===== src/rtl/branch_predictor_2bit_pkg.sv =====
// Shared definitions for the 2-bit branch predictor: opcode, counter encodings, PC slice helpers.
package branch_predictor_2bit_pkg;

  localparam logic [6:0] B_TYPE = 7'b1100011;

  // Encodings for the default 2-bit direction counter
  localparam logic [1:0] STRONG_NT = 2'b00;
  localparam logic [1:0] WEAK_NT   = 2'b01;
  localparam logic [1:0] WEAK_T    = 2'b10;
  localparam logic [1:0] STRONG_T  = 2'b11;

  // Weakly-not-taken for an n-bit counter: 01..1
  function automatic logic [63:0] cnt_weak_nt(input int unsigned n);
    return (64'd1 << (n - 1)) - 64'd1;
  endfunction

  // Weakly-taken for an n-bit counter: 10..0
  function automatic logic [63:0] cnt_weak_t(input int unsigned n);
    return 64'd1 << (n - 1);
  endfunction

  // Table index: pc[ib+1:2]
  function automatic logic [63:0] pc_index(input logic [63:0] pc, input int unsigned ib);
    return (pc >> 2) & ((64'd1 << ib) - 64'd1);
  endfunction

  // Partial tag: pc[ib+tb+1:ib+2]
  function automatic logic [63:0] pc_tag(input logic [63:0] pc, input int unsigned ib,
                                         input int unsigned tb);
    return (pc >> (ib + 2)) & ((64'd1 << tb) - 64'd1);
  endfunction

endpackage


===== src/rtl/branch_predictor_2bit_if.sv =====
// Predictor bus: IF/ID lookup, EX/MEM resolution, clear, prediction and statistics.
//   master: pipeline side (drives lookup/resolution), slave: predictor.
interface branch_predictor_2bit_if #(
  parameter int unsigned DATA_WIDTH = 32,
  parameter int unsigned PERF_WIDTH = 16
);
  logic                  i_bp_clear;
  logic [6:0]            if_id_opcode;
  logic [DATA_WIDTH-1:0] if_pc;
  logic [6:0]            ex_mem_opcode;
  logic [DATA_WIDTH-1:0] ex_mem_pc;
  logic                  ex_mem_branch_taken;
  logic [DATA_WIDTH-1:0] ex_mem_branch_target;
  logic                  ex_mem_predicted;
  logic                  prediction;
  logic [DATA_WIDTH-1:0] branch_target;
  logic                  bp_hit;
  logic [PERF_WIDTH-1:0] branch_count;
  logic [PERF_WIDTH-1:0] mispredict_count;

  modport master (
    output i_bp_clear, if_id_opcode, if_pc, ex_mem_opcode, ex_mem_pc,
           ex_mem_branch_taken, ex_mem_branch_target, ex_mem_predicted,
    input  prediction, branch_target, bp_hit, branch_count, mispredict_count
  );

  modport slave (
    input  i_bp_clear, if_id_opcode, if_pc, ex_mem_opcode, ex_mem_pc,
           ex_mem_branch_taken, ex_mem_branch_target, ex_mem_predicted,
    output prediction, branch_target, bp_hit, branch_count, mispredict_count
  );
endinterface


===== src/rtl/branch_predictor_2bit_sat_counter.sv =====
// Up/down saturating direction counter with load; resets to weakly-not-taken.
//   i_load/i_load_val: overwrite (priority), i_inc/i_dec: step, o_cnt: current value.
module bp_sat_counter
  import branch_predictor_2bit_pkg::*;
#(
  parameter int unsigned CNT_BITS = 2
) (
  input  logic                i_clk,
  input  logic                i_rst_n,
  input  logic                i_load,
  input  logic [CNT_BITS-1:0] i_load_val,
  input  logic                i_inc,
  input  logic                i_dec,
  output logic [CNT_BITS-1:0] o_cnt
);
  localparam logic [CNT_BITS-1:0] L_WEAK_NT = CNT_BITS'(cnt_weak_nt(CNT_BITS));

  logic [CNT_BITS-1:0] r_cnt;

  always_ff @(posedge i_clk or negedge i_rst_n) begin
    if (!i_rst_n) begin
      r_cnt <= L_WEAK_NT;
    end else if (i_load) begin
      r_cnt <= i_load_val;
    end else if (i_inc && (r_cnt != '1)) begin
      r_cnt <= r_cnt + CNT_BITS'(1);
    end else if (i_dec && (r_cnt != '0)) begin
      r_cnt <= r_cnt - CNT_BITS'(1);
    end
  end

  assign o_cnt = r_cnt;
endmodule


===== src/rtl/branch_predictor_2bit.sv =====
// Direct-mapped BTB with per-entry saturating direction counters, valid bits and partial tags.
//   i_clk/i_rst_n: clock, async active-low reset; bp: lookup, resolution, clear, outputs, stats.
//   Lookup is combinational and sees pre-update contents; updates land on the next edge.
module branch_predictor_2bit
  import branch_predictor_2bit_pkg::*;
#(
  parameter int unsigned DATA_WIDTH = 32,
  parameter int unsigned INDEX_BITS = 3,
  parameter int unsigned TAG_BITS   = 8,
  parameter int unsigned CNT_BITS   = 2,
  parameter int unsigned PERF_WIDTH = 16
) (
  input  logic               i_clk,
  input  logic               i_rst_n,
  branch_predictor_2bit_if.slave bp
);
  localparam int unsigned DEPTH = 2 ** INDEX_BITS;
  localparam logic [CNT_BITS-1:0] L_WEAK_NT = CNT_BITS'(cnt_weak_nt(CNT_BITS));
  localparam logic [CNT_BITS-1:0] L_WEAK_T  = CNT_BITS'(cnt_weak_t(CNT_BITS));

  logic [DEPTH-1:0]      r_valid;
  logic [TAG_BITS-1:0]   r_tag    [DEPTH];
  logic [DATA_WIDTH-1:0] r_target [DEPTH];
  logic [CNT_BITS-1:0]   w_cnt    [DEPTH];
  logic [PERF_WIDTH-1:0] r_branch_count;
  logic [PERF_WIDTH-1:0] r_mispredict_count;

  logic [INDEX_BITS-1:0] w_if_idx, w_ex_idx;
  logic [TAG_BITS-1:0]   w_if_tag, w_ex_tag;
  logic                  w_ex_btype, w_upd, w_ex_hit, w_hit, w_pred;
  logic [CNT_BITS-1:0]   w_load_val;

  // Address slicing for both ports
  assign w_if_idx = INDEX_BITS'(pc_index(64'(bp.if_pc), INDEX_BITS));
  assign w_if_tag = TAG_BITS'(pc_tag(64'(bp.if_pc), INDEX_BITS, TAG_BITS));
  assign w_ex_idx = INDEX_BITS'(pc_index(64'(bp.ex_mem_pc), INDEX_BITS));
  assign w_ex_tag = TAG_BITS'(pc_tag(64'(bp.ex_mem_pc), INDEX_BITS, TAG_BITS));

  // Resolution side: clear takes precedence over the table write
  assign w_ex_btype = (bp.ex_mem_opcode == B_TYPE);
  assign w_upd      = w_ex_btype && !bp.i_bp_clear;
  assign w_ex_hit   = r_valid[w_ex_idx] && (r_tag[w_ex_idx] == w_ex_tag);
  assign w_load_val = bp.ex_mem_branch_taken ? L_WEAK_T : L_WEAK_NT;

  // Lookup side
  assign w_hit = (bp.if_id_opcode == B_TYPE) && r_valid[w_if_idx] && (r_tag[w_if_idx] == w_if_tag);
  assign w_pred = w_hit && w_cnt[w_if_idx][CNT_BITS-1];
  assign bp.bp_hit        = w_hit;
  assign bp.prediction    = w_pred;
  assign bp.branch_target = w_pred ? r_target[w_if_idx] : '0;

  // Per-entry direction counters: load on allocate, step on hit
  for (genvar g = 0; g < DEPTH; g++) begin : g_entry
    logic w_sel;
    assign w_sel = (w_ex_idx == INDEX_BITS'(g));
    bp_sat_counter #(.CNT_BITS(CNT_BITS)) u_cnt (
      .i_clk      (i_clk),
      .i_rst_n    (i_rst_n),
      .i_load     (w_upd && !w_ex_hit && w_sel),
      .i_load_val (w_load_val),
      .i_inc      (w_upd && w_ex_hit && w_sel && bp.ex_mem_branch_taken),
      .i_dec      (w_upd && w_ex_hit && w_sel && !bp.ex_mem_branch_taken),
      .o_cnt      (w_cnt[g])
    );
  end

  // Valid/tag/target storage
  always_ff @(posedge i_clk or negedge i_rst_n) begin
    if (!i_rst_n) begin
      r_valid  <= '0;
      r_tag    <= '{default: '0};
      r_target <= '{default: '0};
    end else if (bp.i_bp_clear) begin
      r_valid <= '0;
    end else if (w_upd) begin
      if (!w_ex_hit) begin
        r_valid[w_ex_idx]  <= 1'b1;
        r_tag[w_ex_idx]    <= w_ex_tag;
        r_target[w_ex_idx] <= bp.ex_mem_branch_taken ? bp.ex_mem_branch_target : '0;
      end else if (bp.ex_mem_branch_taken) begin
        r_target[w_ex_idx] <= bp.ex_mem_branch_target;
      end
    end
  end

  // Saturating statistics; they count even while the table is being cleared
  always_ff @(posedge i_clk or negedge i_rst_n) begin
    if (!i_rst_n) begin
      r_branch_count     <= '0;
      r_mispredict_count <= '0;
    end else if (w_ex_btype) begin
      if (r_branch_count != '1) begin
        r_branch_count <= r_branch_count + PERF_WIDTH'(1);
      end
      if ((bp.ex_mem_predicted != bp.ex_mem_branch_taken) && (r_mispredict_count != '1)) begin
        r_mispredict_count <= r_mispredict_count + PERF_WIDTH'(1);
      end
    end
  end

  assign bp.branch_count     = r_branch_count;
  assign bp.mispredict_count = r_mispredict_count;
endmodule

===== src/flat_wrapper.sv =====
// flat-port wrapper written by rule: the top's interface ports become plain ports
module branch_predictor_2bit_flat import branch_predictor_2bit_pkg::*;
#(
  parameter int unsigned DATA_WIDTH = 32,
  parameter int unsigned INDEX_BITS = 3,
  parameter int unsigned TAG_BITS   = 8,
  parameter int unsigned CNT_BITS   = 2,
  parameter int unsigned PERF_WIDTH = 16
)
  (i_clk, i_rst_n, bp_i_bp_clear, bp_if_id_opcode, bp_if_pc, bp_ex_mem_opcode, bp_ex_mem_pc, bp_ex_mem_branch_taken, bp_ex_mem_branch_target, bp_ex_mem_predicted, bp_prediction, bp_branch_target, bp_bp_hit, bp_branch_count, bp_mispredict_count);
  branch_predictor_2bit_if #(.DATA_WIDTH(DATA_WIDTH), .PERF_WIDTH(PERF_WIDTH)) bp_i ();
  input  logic i_clk;
  input  logic i_rst_n;
  input wire logic [$bits(bp_i.i_bp_clear)-1:0] bp_i_bp_clear;
  input wire logic [$bits(bp_i.if_id_opcode)-1:0] bp_if_id_opcode;
  input wire logic [$bits(bp_i.if_pc)-1:0] bp_if_pc;
  input wire logic [$bits(bp_i.ex_mem_opcode)-1:0] bp_ex_mem_opcode;
  input wire logic [$bits(bp_i.ex_mem_pc)-1:0] bp_ex_mem_pc;
  input wire logic [$bits(bp_i.ex_mem_branch_taken)-1:0] bp_ex_mem_branch_taken;
  input wire logic [$bits(bp_i.ex_mem_branch_target)-1:0] bp_ex_mem_branch_target;
  input wire logic [$bits(bp_i.ex_mem_predicted)-1:0] bp_ex_mem_predicted;
  output wire logic [$bits(bp_i.prediction)-1:0] bp_prediction;
  output wire logic [$bits(bp_i.branch_target)-1:0] bp_branch_target;
  output wire logic [$bits(bp_i.bp_hit)-1:0] bp_bp_hit;
  output wire logic [$bits(bp_i.branch_count)-1:0] bp_branch_count;
  output wire logic [$bits(bp_i.mispredict_count)-1:0] bp_mispredict_count;
  assign bp_i.i_bp_clear = bp_i_bp_clear;
  assign bp_i.if_id_opcode = bp_if_id_opcode;
  assign bp_i.if_pc = bp_if_pc;
  assign bp_i.ex_mem_opcode = bp_ex_mem_opcode;
  assign bp_i.ex_mem_pc = bp_ex_mem_pc;
  assign bp_i.ex_mem_branch_taken = bp_ex_mem_branch_taken;
  assign bp_i.ex_mem_branch_target = bp_ex_mem_branch_target;
  assign bp_i.ex_mem_predicted = bp_ex_mem_predicted;
  assign bp_prediction = bp_i.prediction;
  assign bp_branch_target = bp_i.branch_target;
  assign bp_bp_hit = bp_i.bp_hit;
  assign bp_branch_count = bp_i.branch_count;
  assign bp_mispredict_count = bp_i.mispredict_count;
  branch_predictor_2bit #(.DATA_WIDTH(DATA_WIDTH), .INDEX_BITS(INDEX_BITS), .TAG_BITS(TAG_BITS), .CNT_BITS(CNT_BITS), .PERF_WIDTH(PERF_WIDTH)) u_core (.i_clk(i_clk), .i_rst_n(i_rst_n), .bp(bp_i));
endmodule

===== config.mk =====
export PLATFORM = asap7
export DESIGN_NAME = branch_predictor_2bit_flat
export DESIGN_NICKNAME = d
export VERILOG_FILES = /design/src/rtl/branch_predictor_2bit_pkg.sv /design/src/rtl/branch_predictor_2bit_if.sv /design/src/rtl/branch_predictor_2bit_sat_counter.sv /design/src/rtl/branch_predictor_2bit.sv /design/src/flat_wrapper.sv
export SDC_FILE = /design/constraint.sdc
export NUM_CORES = 1
export LEC_CHECK = 0
export ABC_CLOCK_PERIOD_IN_PS = 1300
export BUFFER_PORTS_ARGS = -buffer_cell BUFx4_ASAP7_75t_R
export CAP_MARGIN = 20
export CORE_ASPECT_RATIO = 1.1
export CORE_MARGIN = 1
export CORE_UTILIZATION = 49
export CORNER = TC
export DETAILED_ROUTE_END_ITERATION = 8
export PLACE_DENSITY = 0.8
export RECOVER_POWER = 100
export SETUP_SLACK_MARGIN = 10.0
export SLEW_MARGIN = 20
export SYNTH_ARGS = -nofsm -noshare
export SYNTH_HDL_FRONTEND = slang
export SYNTH_SLANG_ARGS = --single-unit

===== constraint.sdc =====
# times in ps, capacitances in fF
create_clock -name i_clk -period 1300 [get_ports i_clk]
set_input_delay 260 -clock i_clk [delete_from_list [all_inputs] [get_ports i_clk]]
set_output_delay 260 -clock i_clk [all_outputs]
set_load 2 [all_outputs]

# --- After elaboration in Yosys (flattened, before gate mapping) ---
# Cells that the tools add are included.
totals:
  output_inout_bits: 66
  elab_cells: 221
  register_bits: 376
  input_bits: 115
op_classes:
  bitwise_logic: 5
  n_addsub: 18
  n_eq_ne: 24
  n_mux: 57
  order_cmp: 6
  reduce_logical: 84
op_table:
  columns: ["cell", "count"]
  rows:
  - ["$bwmux W256", 2]
  - ["$mux W256", 2]
  - ["$mux W32", 5]
  - ["$bmux W32 S3", 1]
  - ["$demux W32 S3", 1]
  - ["$bwmux W64", 1]
  - ["$mux W8", 8]
  - ["$logic_and A1 B1 Y1", 58]
  - ["$mux W2", 27]
  - ["$bmux W8 S3", 2]
  - ["$add A16 B1 Y16 const B", 2]
  - ["$ne A16 B16 Y1 const B", 2]
  - ["$demux W8 S3", 1]
  - ["$reduce_bool A3 Y1", 8]
  - ["$ne A2 B2 Y1 const B", 10]
  - ["$reduce_bool A2 Y1", 9]
  - ["$add A2 B1 Y2 const B", 8]
  - ["$eq A8 B8 Y1", 2]
  - ["$sub A2 B1 Y2 const B", 8]
  - ["$eq A7 B7 Y1 const B", 2]
  - ["$eq A3 B3 Y1 const B", 4]
  - ["$ge A4 B4 Y1 const B", 2]
  - ["$lt A3 B4 Y1 const B", 2]
  - ["$not A3 Y4", 2]
  - ["other kinds (15)", 25]

# --- Longest topological paths before layout ---
# Gate-level depths: netlist of the first run.
depth:
  word_depth: 13
  mapped_depth: 14
  depth_no_buf: 8

# --- By module ---
# A second synthesis of the first run with hierarchy kept.
unflattened:
  hier_cells: 2160
  area_unflattened_um2: 311.560
by_module_without_submodules:
  columns: ["module", "area_per_inst_um2", "cells_per_inst", "seq_area_each_um2", "instances"]
  rows:
  - ["branch_predictor_2bit", 294.880, 2032, 136.469, 1]
  - ["bp_sat_counter", 2.085, 16, 0.758, 8]

# --- Least setup slack after synthesis of the first run ---
# No wires, ideal clock.
synth_timing:
  path_kind: "in2out"
  start: "input port bp_if_pc[2]"
  end: "output port bp_branch_target[22]"
  n_path_buf: 3
  setup_slack_ps: 432.3
  stages: 11
  arrival_time_ps: 607.7
  cell_sequence: "BUFx2 -> BUFx2 -> NAND2x1 -> OA211x2 -> AO21x1 -> OA21x2 -> XNOR2x2 -> AND5x1 -> AND4x1 -> BUFx2 -> AND3x1"
synth_between:
  elab_chain_len: 8
  elab_cells_between_ends: 17
  classes_between: "eq/ne: 1; mux: 12; bitwise: 1; reduce/logical: 3"
synth_lines:
  columns: ["item", "line", "source"]
  rows:
  - ["from (decl)", "flat_wrapper.sv:16", "input wire logic [$bits(bp_i.if_pc)-1:0] bp_if_pc;"]
  - ["$not A3 Y4 (not written as such)", "branch_predictor_2bit.sv:46, branch_predictor_2bit.sv:47", null]
  - ["$bmux W8 S3", "branch_predictor_2bit.sv:46", "assign w_hit = (bp.if_id_opcode == B_TYPE) && r_valid[w_if_idx] && (r_tag[w_if_idx] == w_if_tag);"]
  - ["$mux W8 (not written as such) (2 in series)", "branch_predictor_2bit.sv:46", null]
  - ["$eq A8 B8 Y1", "branch_predictor_2bit.sv:46", null]
  - ["$logic_and A1 B1 Y1", "branch_predictor_2bit.sv:46", null]
  - ["$logic_and A1 B1 Y1 (*)", "branch_predictor_2bit.sv:47", "assign w_pred = w_hit && w_cnt[w_if_idx][CNT_BITS-1];"]
  - ["via bp_prediction", "flat_wrapper.sv:22", "output wire logic [$bits(bp_i.prediction)-1:0] bp_prediction;"]
  - ["$mux W32 (*)", "branch_predictor_2bit.sv:50", "assign bp.branch_target = w_pred ? r_target[w_if_idx] : '0;"]
  - ["to (decl)", "flat_wrapper.sv:23", "output wire logic [$bits(bp_i.branch_target)-1:0] bp_branch_target;"]
# Mark *: on every way through the listed nets, which the timed path passes. The rest lies on a longest branch. The select of a mux whose other input is x is not followed.

# --- Final worst setup path of the first run ---
layout_timing:
  start: "input port bp_if_pc[3]"
  end: "output port bp_branch_target[24]"
layout_between:
  elab_chain_len: 8
  elab_cells_between_ends: 17
  classes_between: "eq/ne: 1; mux: 12; bitwise: 1; reduce/logical: 3"
layout_lines:
  columns: ["item", "line"]
  rows:
  - ["$not A3 Y4 (not written as such)", "branch_predictor_2bit.sv:46, branch_predictor_2bit.sv:47, branch_predictor_2bit.sv:50"]
  - ["$bmux W8 S3", "branch_predictor_2bit.sv:46"]
  - ["$mux W8 (not written as such) (2 in series)", "branch_predictor_2bit.sv:46"]
  - ["$eq A8 B8 Y1", "branch_predictor_2bit.sv:46"]
  - ["$logic_and A1 B1 Y1", "branch_predictor_2bit.sv:46"]
  - ["$logic_and A1 B1 Y1", "branch_predictor_2bit.sv:47"]
  - ["$mux W32 (*)", "branch_predictor_2bit.sv:50"]
# Mark *: on every way between the ends. The rest lies on a longest branch, timed or not. The select of a mux whose other input is x is not followed.

==> results of run 1 <==
==> cells in the final DEF, fill, tap and decap left out, types with 3 or more instances in the layout <==
cell | synthesis | routed
TIEHIx1 | 1 | 376
AO221x1 | 11 | 11
AO22x1 | 8 | 8
AND3x1 | 309 | 309
AOI21x1 | 42 | 42
BUFx10 | 0 | 4
AOI211x1 | 6 | 6
AND5x1 | 3 | 3
OR5x1 | 13 | 13
DFFASRHQNx1 | 376 | 376
OR3x1 | 104 | 104
OAI21x1 | 19 | 19
XNOR2x2 | 27 | 27
BUFx4 | 0 | 133
OA211x2 | 186 | 186
AND2x2 | 18 | 18
BUFx2 | 167 | 24
AO21x1 | 112 | 112
NAND3x1 | 5 | 5
NAND2x1 | 199 | 207
AND4x1 | 9 | 9
INVx1 | 377 | 377
AO21x2 | 150 | 150
BUFx8 | 0 | 6
OR2x2 | 12 | 12
BUFx3 | 7 | 15
AO32x1 | 69 | 69
OA21x2 | 21 | 21
NOR2x1 | 13 | 13
BUFx16f | 0 | 24
OR4x1 | 11 | 11
==> final timing paths <==
check / to / slack [ps] / cells after the start
max: bp_branch_target[24] / 126 / 12
min: u_core.r_valid[2]$_DFFE_PN0P_ / 59 / 1
max reg2reg: u_core.r_tag[33]$_DFFE_PN0P_ / 592 / 9
min reg2reg: u_core.r_valid[2]$_DFFE_PN0P_ / 59 / 1
max in group asynchronous: u_core.g_entry[3].u_cnt.o_cnt[0]$_DFFE_PN1P_ / 585 / 2
min in group asynchronous: u_core.r_target[117]$_DFFE_PN0P_ / 267 / 1
==> registers in the layout, summed over array words and instances (netlist names) <==
name                        cells
u_core.r_tag                   64
u_core.bp.mispredict_count     16
u_core.r_target               256
u_core.bp.branch_count         16
u_core.g_entry.u_cnt.o_cnt     16
u_core.r_valid                  8
==> cell type report <==
type                       count  area (um2)
tie                          376       16.45
fill                        3062       284.0
sequential                   376       142.5
clock buffer                  34       8.471
tap                          194       5.657
timing repair buffer         175       18.46
clock inverter                 4      0.6707
multi-input combinational   1364       136.5
inverter                     379       16.61
==> power groups by stage <==
stage / registers, uW / clock network (uW) / logic, uW
after detailed placement: 213 / 0 / 83.0
after global routing: 208 / 268 / 89.3
after CTS: 208 / 260 / 83.3
after global placement: 213 / 0 / 82.0
after floorplan: 213 / 0 / 61.1
final: 208 / 259 / 85.3
==> worst max-delay path: stages <==
cell and delay, ps:
BUFx2 75, BUFx2 137, NAND2x1 18, OA211x2 46, OR3x1 35, AND3x1 20, INVx1 8, AND5x1 49
AND4x1 98, BUFx3 61, AND3x1 40, BUFx4 29
==> stage by stage <==
step	cells	instance area [um2]	hold slack [ps]	power, uW	utilization (%)
3_5_place_dp	2857	335.3	59.47	296.1	53.28
6_report	2902	345.3	59.20	552.1	54.87
4_1_cts	2895	344.5	58.97	550.9	54.73
2_1_floorplan	2693	329.1	56.39	273.6	-
3_3_place_gp	2855	335.0	58.33	294.9	53.23
5_1_grt	2902	345.3	60.70	565.5	54.87
==> kinds of logic after synthesis <==
group	count (synthesis)	synth area share, %
AOI/OAI and AO/OA	631	22.10
buffers and inverters	577	10.61
xor gates and xnor gates	28	1.436
other	1	0.01399
DFF	376	45.58
and+or+nand+nor	705	20.25
==> metal layers <==
layer	global-route usage [%]	share of wire, %	vias up
M7	0	0	-
M6	0	0	0
M5	1.644	2.3	0
M4	2.222	16	170
M3	25.52	52	2098
M2	27.50	30	12820
M1	-	-	8271
==> results.txt, run 1 <==
ANT nets after route: 0
Critical Path Fanout Max: 69
Mapped Cells: 2318
wire length per cell: 2.531 um
DR DRC count: 0
violated checks: capacitance limit, slew limit
post-synthesis async set-or-reset flop share: 100.0%
Seq/Total Area, Yosys: 45.58%
TritonCTS clock tree: built
Critical Path RT: 1040 ps
Synth top area share: 45.58%
relative slew slack: -102.7%
Ys Warns: 1
CTS buffer count: 22
routed wl M4: 1145 um
Setup crit end kind: primary output
# diodes: 0
I/O pins: 181
Gate power share: 15.4%
number of port buffers: 138
initial core utilization: 49.69%
Area Overhead vs Synth: 10.43%
largest net degree at the start of global routing: 139
CTS Root Cell: BUFx8
Synth Flop Type: DFFASRHQNx1
clock period minus worst slack: 1174 ps
Peak VDD IR: 886.9 uV
gp weighted congestion: 0.5689
Period Utilization, post-route: 90.31%
number of synthesized register bits: 376
share of cells above drive strength 1: 23.34%
clock share of power: 46.9%
Slew @ Worst Pin: 648.6 ps
1st-iter DRT viols: 933
clk buf depth: 3
Syn Std Cell Area: 312.7 um2
Setup WS post-layout: 125.9 ps
fin. max-slew vios: 170
DP HPWL: 4299 um
Seq pwr share: 37.7%
Switch Pwr: 178.5 uW
global-route wire length before repair: 11320 um
post-synthesis average cell area: 0.1349 um2
Area contributors post-synth: DFFASRHQNx1, AND3x1, OA211x2
post-DR vias/cell: 8.049
nets@finish: 2809
overall routing resource usage: 11.69%
P_leak: 0.2662 uW
Overflow after GRT: 0
max_cap viols: 1
Layout Skew: 11.01 ps
Post-CTS Setup Inserts: 0
cell with the most instances after synthesis: INVx1
Worst Path Arrival: 914 ps
Hold Vio Cnt, Final: 0
Pwr Density: 1599 mW/mm2
Pint: 373.4 uW
dpl ws: 216.1 ps
startpoint types: input port
Via Count: 23360
Core Region: 629.3 um2
sw frac: 32.32%
# clock sinks: 376
die height: 28.50 um
# hold bufs at CTS: 0
Synth area leader: DFFASRHQNx1
RSZ-0062 raised after global routing: no
vias in the first global route: 21270
cts repair resizes: 0
Worst-Skew Late Latency: 95 ps
wirelength, routed: 7344 um
Worst Min Path Start: u_core.r_valid[2]$_DFFE_PN0P_
worst reg2reg startpoint: u_core.r_tag[6]$_DFFE_PN0P_
FMAX: 851.7 MHz
M2 wire length: 2211 um
M3 wire length: 3818 um
Die X: 26.09 um
Total Neg Setup Slack: 0 ps
Min-Delay Path Class: flip-flop to flip-flop
final setup fails: 0
die footprint: 743.3 um2
Critical Path Source: bp_if_pc[3]
Commonest cells post-synth: INVx1, DFFASRHQNx1, AND3x1, NAND2x1, OA211x2
Worst-path clk slew: 18 ps
DR pass1 iterations: 4
CP Class: input port to primary output
row count: 97
Synth cell types: 38
status: complete, but fails checks
H-tree depth: 1
Note: power is estimated with default switching activity, not from simulation.
==> run 2: changes to the inputs <==
--- a/config.mk
+++ b/config.mk
@@ -9,7 +9,7 @@
 export BUFFER_PORTS_ARGS = -buffer_cell BUFx4_ASAP7_75t_R
 export CAP_MARGIN = 20
 export CORE_ASPECT_RATIO = 1.1
-export CORE_MARGIN = 1
+export CORE_MARGIN = 0.5
 export CORE_UTILIZATION = 49
 export CORNER = TC
 export DETAILED_ROUTE_END_ITERATION = 8
==> results.txt, run 2 (synthesized netlist as in run 1, its figures left out) <==
fin. max-slew vios: 163 (-4.1%)
startpoint types: input port
max_cap viols: 1 (unchanged)
Overflow after GRT: 0 (unchanged)
commonest non-fill, non-tap cell in the layout: INVx1
Slew @ Worst Pin: 617.2 ps (-31.35 ps)
status: complete, but fails checks
RSZ-0062 raised after global routing: no
gp weighted congestion: 0.5556 (-2.3%)
share of cells above drive strength 1: 23.24% (-0.094 points)
Worst-Skew Late Latency: 96 ps (about the same)
relative slew slack: -92.88% (+9.8 points)
wire length per cell: 2.556 um (+1.0%)
DP HPWL: 4181 um (-2.7%)
CTS Root Cell: BUFx8
violated checks: capacitance limit, slew limit
Setup crit end kind: primary output
post-DR vias/cell: 8.154 (+1.3%)
# diodes: 0 (unchanged)
vias in the first global route: 21310 (+0.20%)
# clock sinks: 376 (unchanged)
Min-Delay Path Class: flip-flop to flip-flop
Core Region: 629.3 um2 (unchanged)
Hold Slack: 58.65 ps (-0.5473 ps)
Worst Path Arrival: 912 ps (-2 ps)
I/O pins: 181 (unchanged)
final setup fails: 0 (unchanged)
Period Utilization, post-route: 90.13% (-0.19 points)
number of port buffers: 138 (unchanged)
CP Class: input port to primary output
1st-iter DRT viols: 716 (-23%)
R2R cell count: 9 (unchanged)
die footprint: 689.7 um2 (-7.2%)
Hold Vio Cnt, Final: 0 (unchanged)
H-tree depth: 1 (unchanged)
Critical Path RT: 1040 ps (about the same)
Biggest register: u_core.r_target
row count: 97 (unchanged)
Critical Path Fanout Max: 50 (-28%)
Area Overhead vs Synth: 10.36% (about the same)
TritonCTS clock tree: built
P_leak: 0.2659 uW (-0.13%)
most frequent cells in the layout: INVx1, DFFASRHQNx1, TIEHIx1
Die X: 25.09 um (-3.8%)
Total Neg Setup Slack: 0 ps (unchanged)
biggest regs: u_core.r_target (256), u_core.r_tag (64)
global-route wire length before repair: 11410 um (+0.79%)
# hold bufs at CTS: 0 (unchanged)
largest net degree at the start of global routing: 179 (+29%)
Peak VDD IR: 949.0 uV (+7.0%)
nets@finish: 2805 (-0.14%)
Worst-path clk slew: 17 ps (about the same)
max reg flops: 256 (unchanged)
Layout Skew: 11.32 ps (+0.3176 ps)
DR pass1 iterations: 4 (unchanged)
wirelength, routed: 7412 um (+0.93%)
Pwr Density: 1622 mW/mm2 (+1.4%)
CTS buffer count: 22 (unchanged)
initial core utilization: 49.69% (unchanged)
cts repair resizes: 0 (unchanged)
Via Count: 23650 (+1.2%)
hold depth: 1 (unchanged)
ANT nets after route: 0 (unchanged)
overall routing resource usage: 12.60% (+0.91 points)
DR DRC count: 0 (unchanged)
clk buf depth: 3 (unchanged)
die height: 27.50 um (-3.5%)
clock period minus worst slack: 1172 ps (-2.429 ps)
Post-CTS Setup Inserts: 0 (unchanged)
FMAX: 853.5 MHz (+0.21%)
[run 2: worst paths after layout]
path                                                   startpoint                                      to  slack (ps)
setup / recovery                                      bp_if_pc[3]                    bp_branch_target[12]         128
hold / removal             u_core.bp.branch_count[15]$_DFFE_PN0P_  u_core.bp.branch_count[15]$_DFFE_PN0P_          59
setup reg to reg                     u_core.r_tag[46]$_DFFE_PN0P_            u_core.r_tag[40]$_DFFE_PN0P_         575
hold reg to reg            u_core.bp.branch_count[15]$_DFFE_PN0P_  u_core.bp.branch_count[15]$_DFFE_PN0P_          59
max in group asynchronous                                 i_rst_n  u_core.bp.branch_count[14]$_DFFE_PN0P_         495
min in group asynchronous                                 i_rst_n         u_core.r_target[51]$_DFFE_PN0P_         262
[run 2: where the power goes]
part	switching (uW)	leakage [uW]	internal, uW
clock	127	0.0141	140
combinational	52.8	0.196	32.3
sequential	3.55	0.0553	204
total	183	0.266	376
[run 2: cell type report]
type | instances | area (um2)
clock buffer | 33 | 8.500
inverter | 379 | 16.59
clock inverter | 7 | 0.9914
tie | 376 | 16.45
fill | 3073 | 284.3
timing repair buffer | 171 | 17.89
sequential | 376 | 142.5
tap | 194 | 5.657
multi-input combinational | 1364 | 136.5
[run 2: worst max-delay path, stage by stage]
cell and delay (ps):
BUFx4 39, INVx1 85, BUFx2 96, OA211x2 84, AO21x1 25, OA21x2 26
XNOR2x2 29, AND5x1 47, AND4x1 32, BUFx2 77, AND3x1 53, BUFx4 29
[run 2: stage by stage]
step	util (%)	std cells	power (uW)	cell area (um2)	worst slack [ps]
floorplan	-	2693	273.6	329.1	432.3
global placement	53.22	2853	294.7	335.0	240.3
detailed placement	53.27	2855	295.9	335.3	243.3
CTS	54.78	2895	557.9	344.7	241.5
global route	54.83	2900	573.2	345.1	118.2
finish	54.83	2900	559.6	345.1	128.4
[run 2: metal layers]
metal	routed length (um)	GRT usage, %	vias to the layer above
M4	1129	1.962	160
M7	0	0	-
M3	3821	27.12	2139
M6	0	0	0
M1	-	-	8265
M2	2284	30.41	13080
M5	176	1.988	2
==> run 3: changes to the inputs <==
--- a/config.mk
+++ b/config.mk
@@ -5,15 +5,15 @@
 export SDC_FILE = /design/constraint.sdc
 export NUM_CORES = 1
 export LEC_CHECK = 0
-export ABC_CLOCK_PERIOD_IN_PS = 1300
+export ABC_CLOCK_PERIOD_IN_PS = 1393
 export BUFFER_PORTS_ARGS = -buffer_cell BUFx4_ASAP7_75t_R
 export CAP_MARGIN = 20
 export CORE_ASPECT_RATIO = 1.1
 export CORE_MARGIN = 0.5
-export CORE_UTILIZATION = 49
+export CORE_UTILIZATION = 40
 export CORNER = TC
 export DETAILED_ROUTE_END_ITERATION = 8
-export PLACE_DENSITY = 0.8
+export PLACE_DENSITY = 0.67
 export RECOVER_POWER = 100
 export SETUP_SLACK_MARGIN = 10.0
 export SLEW_MARGIN = 20
==> constraint.sdc (replaced) <==
# times in ps, capacitances in fF
create_clock -name i_clk -period 1393 [get_ports i_clk]
set_input_delay 278.6 -clock i_clk [delete_from_list [all_inputs] [get_ports i_clk]]
set_output_delay 278.6 -clock i_clk [all_outputs]
set_load 2 [all_outputs]
==> results.txt, run 3 (synthesized netlist as in run 1, its figures left out) <==
fin. max-slew vios: 190 (+17%)
die height: 30.33 um (+10%)
clock period minus worst slack: 1286 ps
ANT nets after route: 0 (unchanged)
DR DRC count: 0 (unchanged)
Peak VDD IR: 1285 uV (+35%)
max_cap viols: 1 (unchanged)
row count: 108 (+11%)
Hold Vio Cnt, Final: 0 (unchanged)
Worst Path Arrival: 1008 ps (+96 ps)
M3 usage: 22.58% (-4.5 points)
Crit path max-delay family: buffers and inverters
Core Region: 774.7 um2 (+23%)
Setup crit end kind: primary output
non-filler instance count after layout: 2982 (+2.8%)
grt M2 use: 26.89% (-3.5 points)
hold depth: 1 (unchanged)
Die X: 27.66 um (+10%)
biggest regs: u_core.r_target (256), u_core.r_tag (64)
Seq pwr share: 36.5% (-0.6 points)
cts repair resizes: 0 (unchanged)
DR pass1 iterations: 6 (+2)
CP peak stage delay: 128 ps (+32 ps)
Slew @ Worst Pin: 561.0 ps (-56.20 ps)
Switch Pwr: 173.8 uW (-5.3%)
CP max-delay cell: INVx1
CTS buffer count: 23 (+4.5%)
Critical Path Fanout Max: 50 (unchanged)
startpoint types: input port
share of cells above drive strength 1: 23.42% (+0.18 points)
largest net degree at the start of global routing: 131 (-27%)
Critical Path RT: 1114 ps (+74 ps)
M4 usage: 1.763% (-0.20 points)
Final Instance Area: 348.8 um2 (+1.1%)
Min-Delay Path Class: flip-flop to flip-flop
commonest non-fill, non-tap cell in the layout: INVx1
wire length per cell: 2.606 um (+2.0%)
max reg flops: 256 (unchanged)
nets@finish: 2810 (+0.18%)
H-tree depth: 1 (unchanged)
FMAX: 777.5 MHz
Worst-path clk slew: 18 ps (about the same)
GRT busiest layer: M2
critical path, cell by cell: BUFx4, INVx1, BUFx3, OA211x2, OR3x1, OA21x2, XNOR2x2, AND3x1, AND4x1, BUFx2, AND3x1, BUFx4
clk buf depth: 3 (unchanged)
Area Overhead vs Synth: 11.53%
reg2reg end: u_core.r_tag[56]$_DFFE_PN0P_
DP HPWL: 4369 um (+4.5%)
# clock sinks: 376 (unchanged)
number of port buffers: 138 (unchanged)
flop-to-flop setup slack: 741 ps (+166 ps)
TritonCTS clock tree: built
overall routing resource usage: 10.85% (-1.7 points)
sw frac: 32.71% (-0.069 points)
Worst Hold Path EP: u_core.r_valid[7]$_DFFE_PN0P_
relative slew slack: -75.32% (+18 points)
Post-CTS Setup Inserts: 0 (unchanged)
violated checks: capacitance limit, slew limit
Via Count: 23620 (-0.11%)
final core occ: 45.02% (-9.8 points)
die footprint: 838.8 um2 (+22%)
gp weighted congestion: 0.5557 (about the same)
clock share of power: 48.4% (+0.7 points)
status: complete, but fails checks
Period Utilization, post-route: 92.33%
Worst-Skew Late Latency: 100 ps (+4 ps)
# diodes: 0 (unchanged)
Total Neg Setup Slack: 0 ps (unchanged)
Pint: 357.2 uW (-5.0%)
Worst Path Buf+Inv: 5 (unchanged)
Biggest register: u_core.r_target
global-route wire length before repair: 11750 um (+3.0%)
Layout Skew: 12.64 ps (+1.314 ps)
dpl cells: 2933 (+2.7%)
final setup fails: 0 (unchanged)
vias in the first global route: 21080 (-1.1%)
Overflow after GRT: 0 (unchanged)
RSZ-0062 raised after global routing: no
Pwr Density: 1523 mW/mm2 (-6.1%)
worst reg2reg startpoint: u_core.r_tag[6]$_DFFE_PN0P_
Worst Min Path Start: u_core.r_valid[7]$_DFFE_PN0P_
initial core utilization: 40.36% (-9.3 points)
R2R cell count: 11 (+2)
wirelength, routed: 7772 um (+4.9%)
1st-iter DRT viols: 784 (+9.5%)
DP Area: 337.4 um2 (+0.65%)
I/O pins: 181 (unchanged)
Gate power share: 15.1% (about the same)
CTS Root Cell: BUFx8
most frequent cells in the layout: INVx1, DFFASRHQNx1, TIEHIx1
post-DR vias/cell: 7.922 (-2.9%)
CP Class: input port to primary output
# hold bufs at CTS: 0 (unchanged)
P_leak: 0.2674 uW (+0.60%)
==> run 3: worst max path at each step <==
stage,startpoint,cells past startpoint,to
finish,bp_if_pc[3],12,bp_branch_target[8]
floorplan,bp_if_pc[2],11,bp_branch_target[22]
global route,bp_if_pc[3],12,bp_branch_target[8]
global placement,bp_if_pc[3],12,bp_branch_target[2]
detailed placement,bp_if_pc[3],12,bp_branch_target[2]
CTS,bp_if_pc[3],12,bp_branch_target[2]
==> run 3: per-stage QoR <==
stage	total power, uW	setup slack, ps	hold slack (ps)
final	531.3	106.9	57.46
after global routing	546.9	84.63	59.58
after CTS	531.5	192.5	58.01
after detailed placement	276.9	193.0	58.51
after global placement	276.2	195.7	58.02
after floorplan	255.4	488.1	56.39
==> run 3: cell type report <==
| cell class | count | area [um2] |
|---|---|---|
| Clock buffer | 36 | 8.923 |
| Clock inverter | 5 | 1.327 |
| Fill cell | 3875 | 426.0 |
| Inverter | 379 | 16.61 |
| Multi-Input combinational cell | 1364 | 136.5 |
| Sequential cell | 376 | 142.5 |
| Tap cell | 271 | 7.902 |
| Tie cell | 376 | 16.45 |
| Timing Repair Buffer | 175 | 18.55 |
==> run 3: power groups by stage <==
stage	Sequential [uW]	Combinational [uW]	Clock, uW
6_report	194	80.3	257
3_5_place_dp	199	78.2	0
4_1_cts	194	78.3	259
2_1_floorplan	198	57.0	0
3_3_place_gp	199	77.5	0
5_1_grt	194	84.1	269
==> run 3: worst register-to-register path, stage delays in order, from the launching register on <==
cell	delay, ps
DFFASRHQNx1	71
NAND2x1	14
OA211x2	46
OR3x1	38
NAND3x1	23
AO221x1	54
OR4x1	74
BUFx2	66
BUFx2	83
BUFx2	92
AND3x1	54
AO21x1	18
==> run 3: per-layer routing <==
| metal | wire length, um | part of all wire, % |
|---|---|---|
| M4 | 1035 | 13 |
| M3 | 3876 | 50 |
| M2 | 2681 | 34 |
| M5 | 178 | 2.3 |
| M7 | 0 | 0 |
| M6 | 0 | 0 |
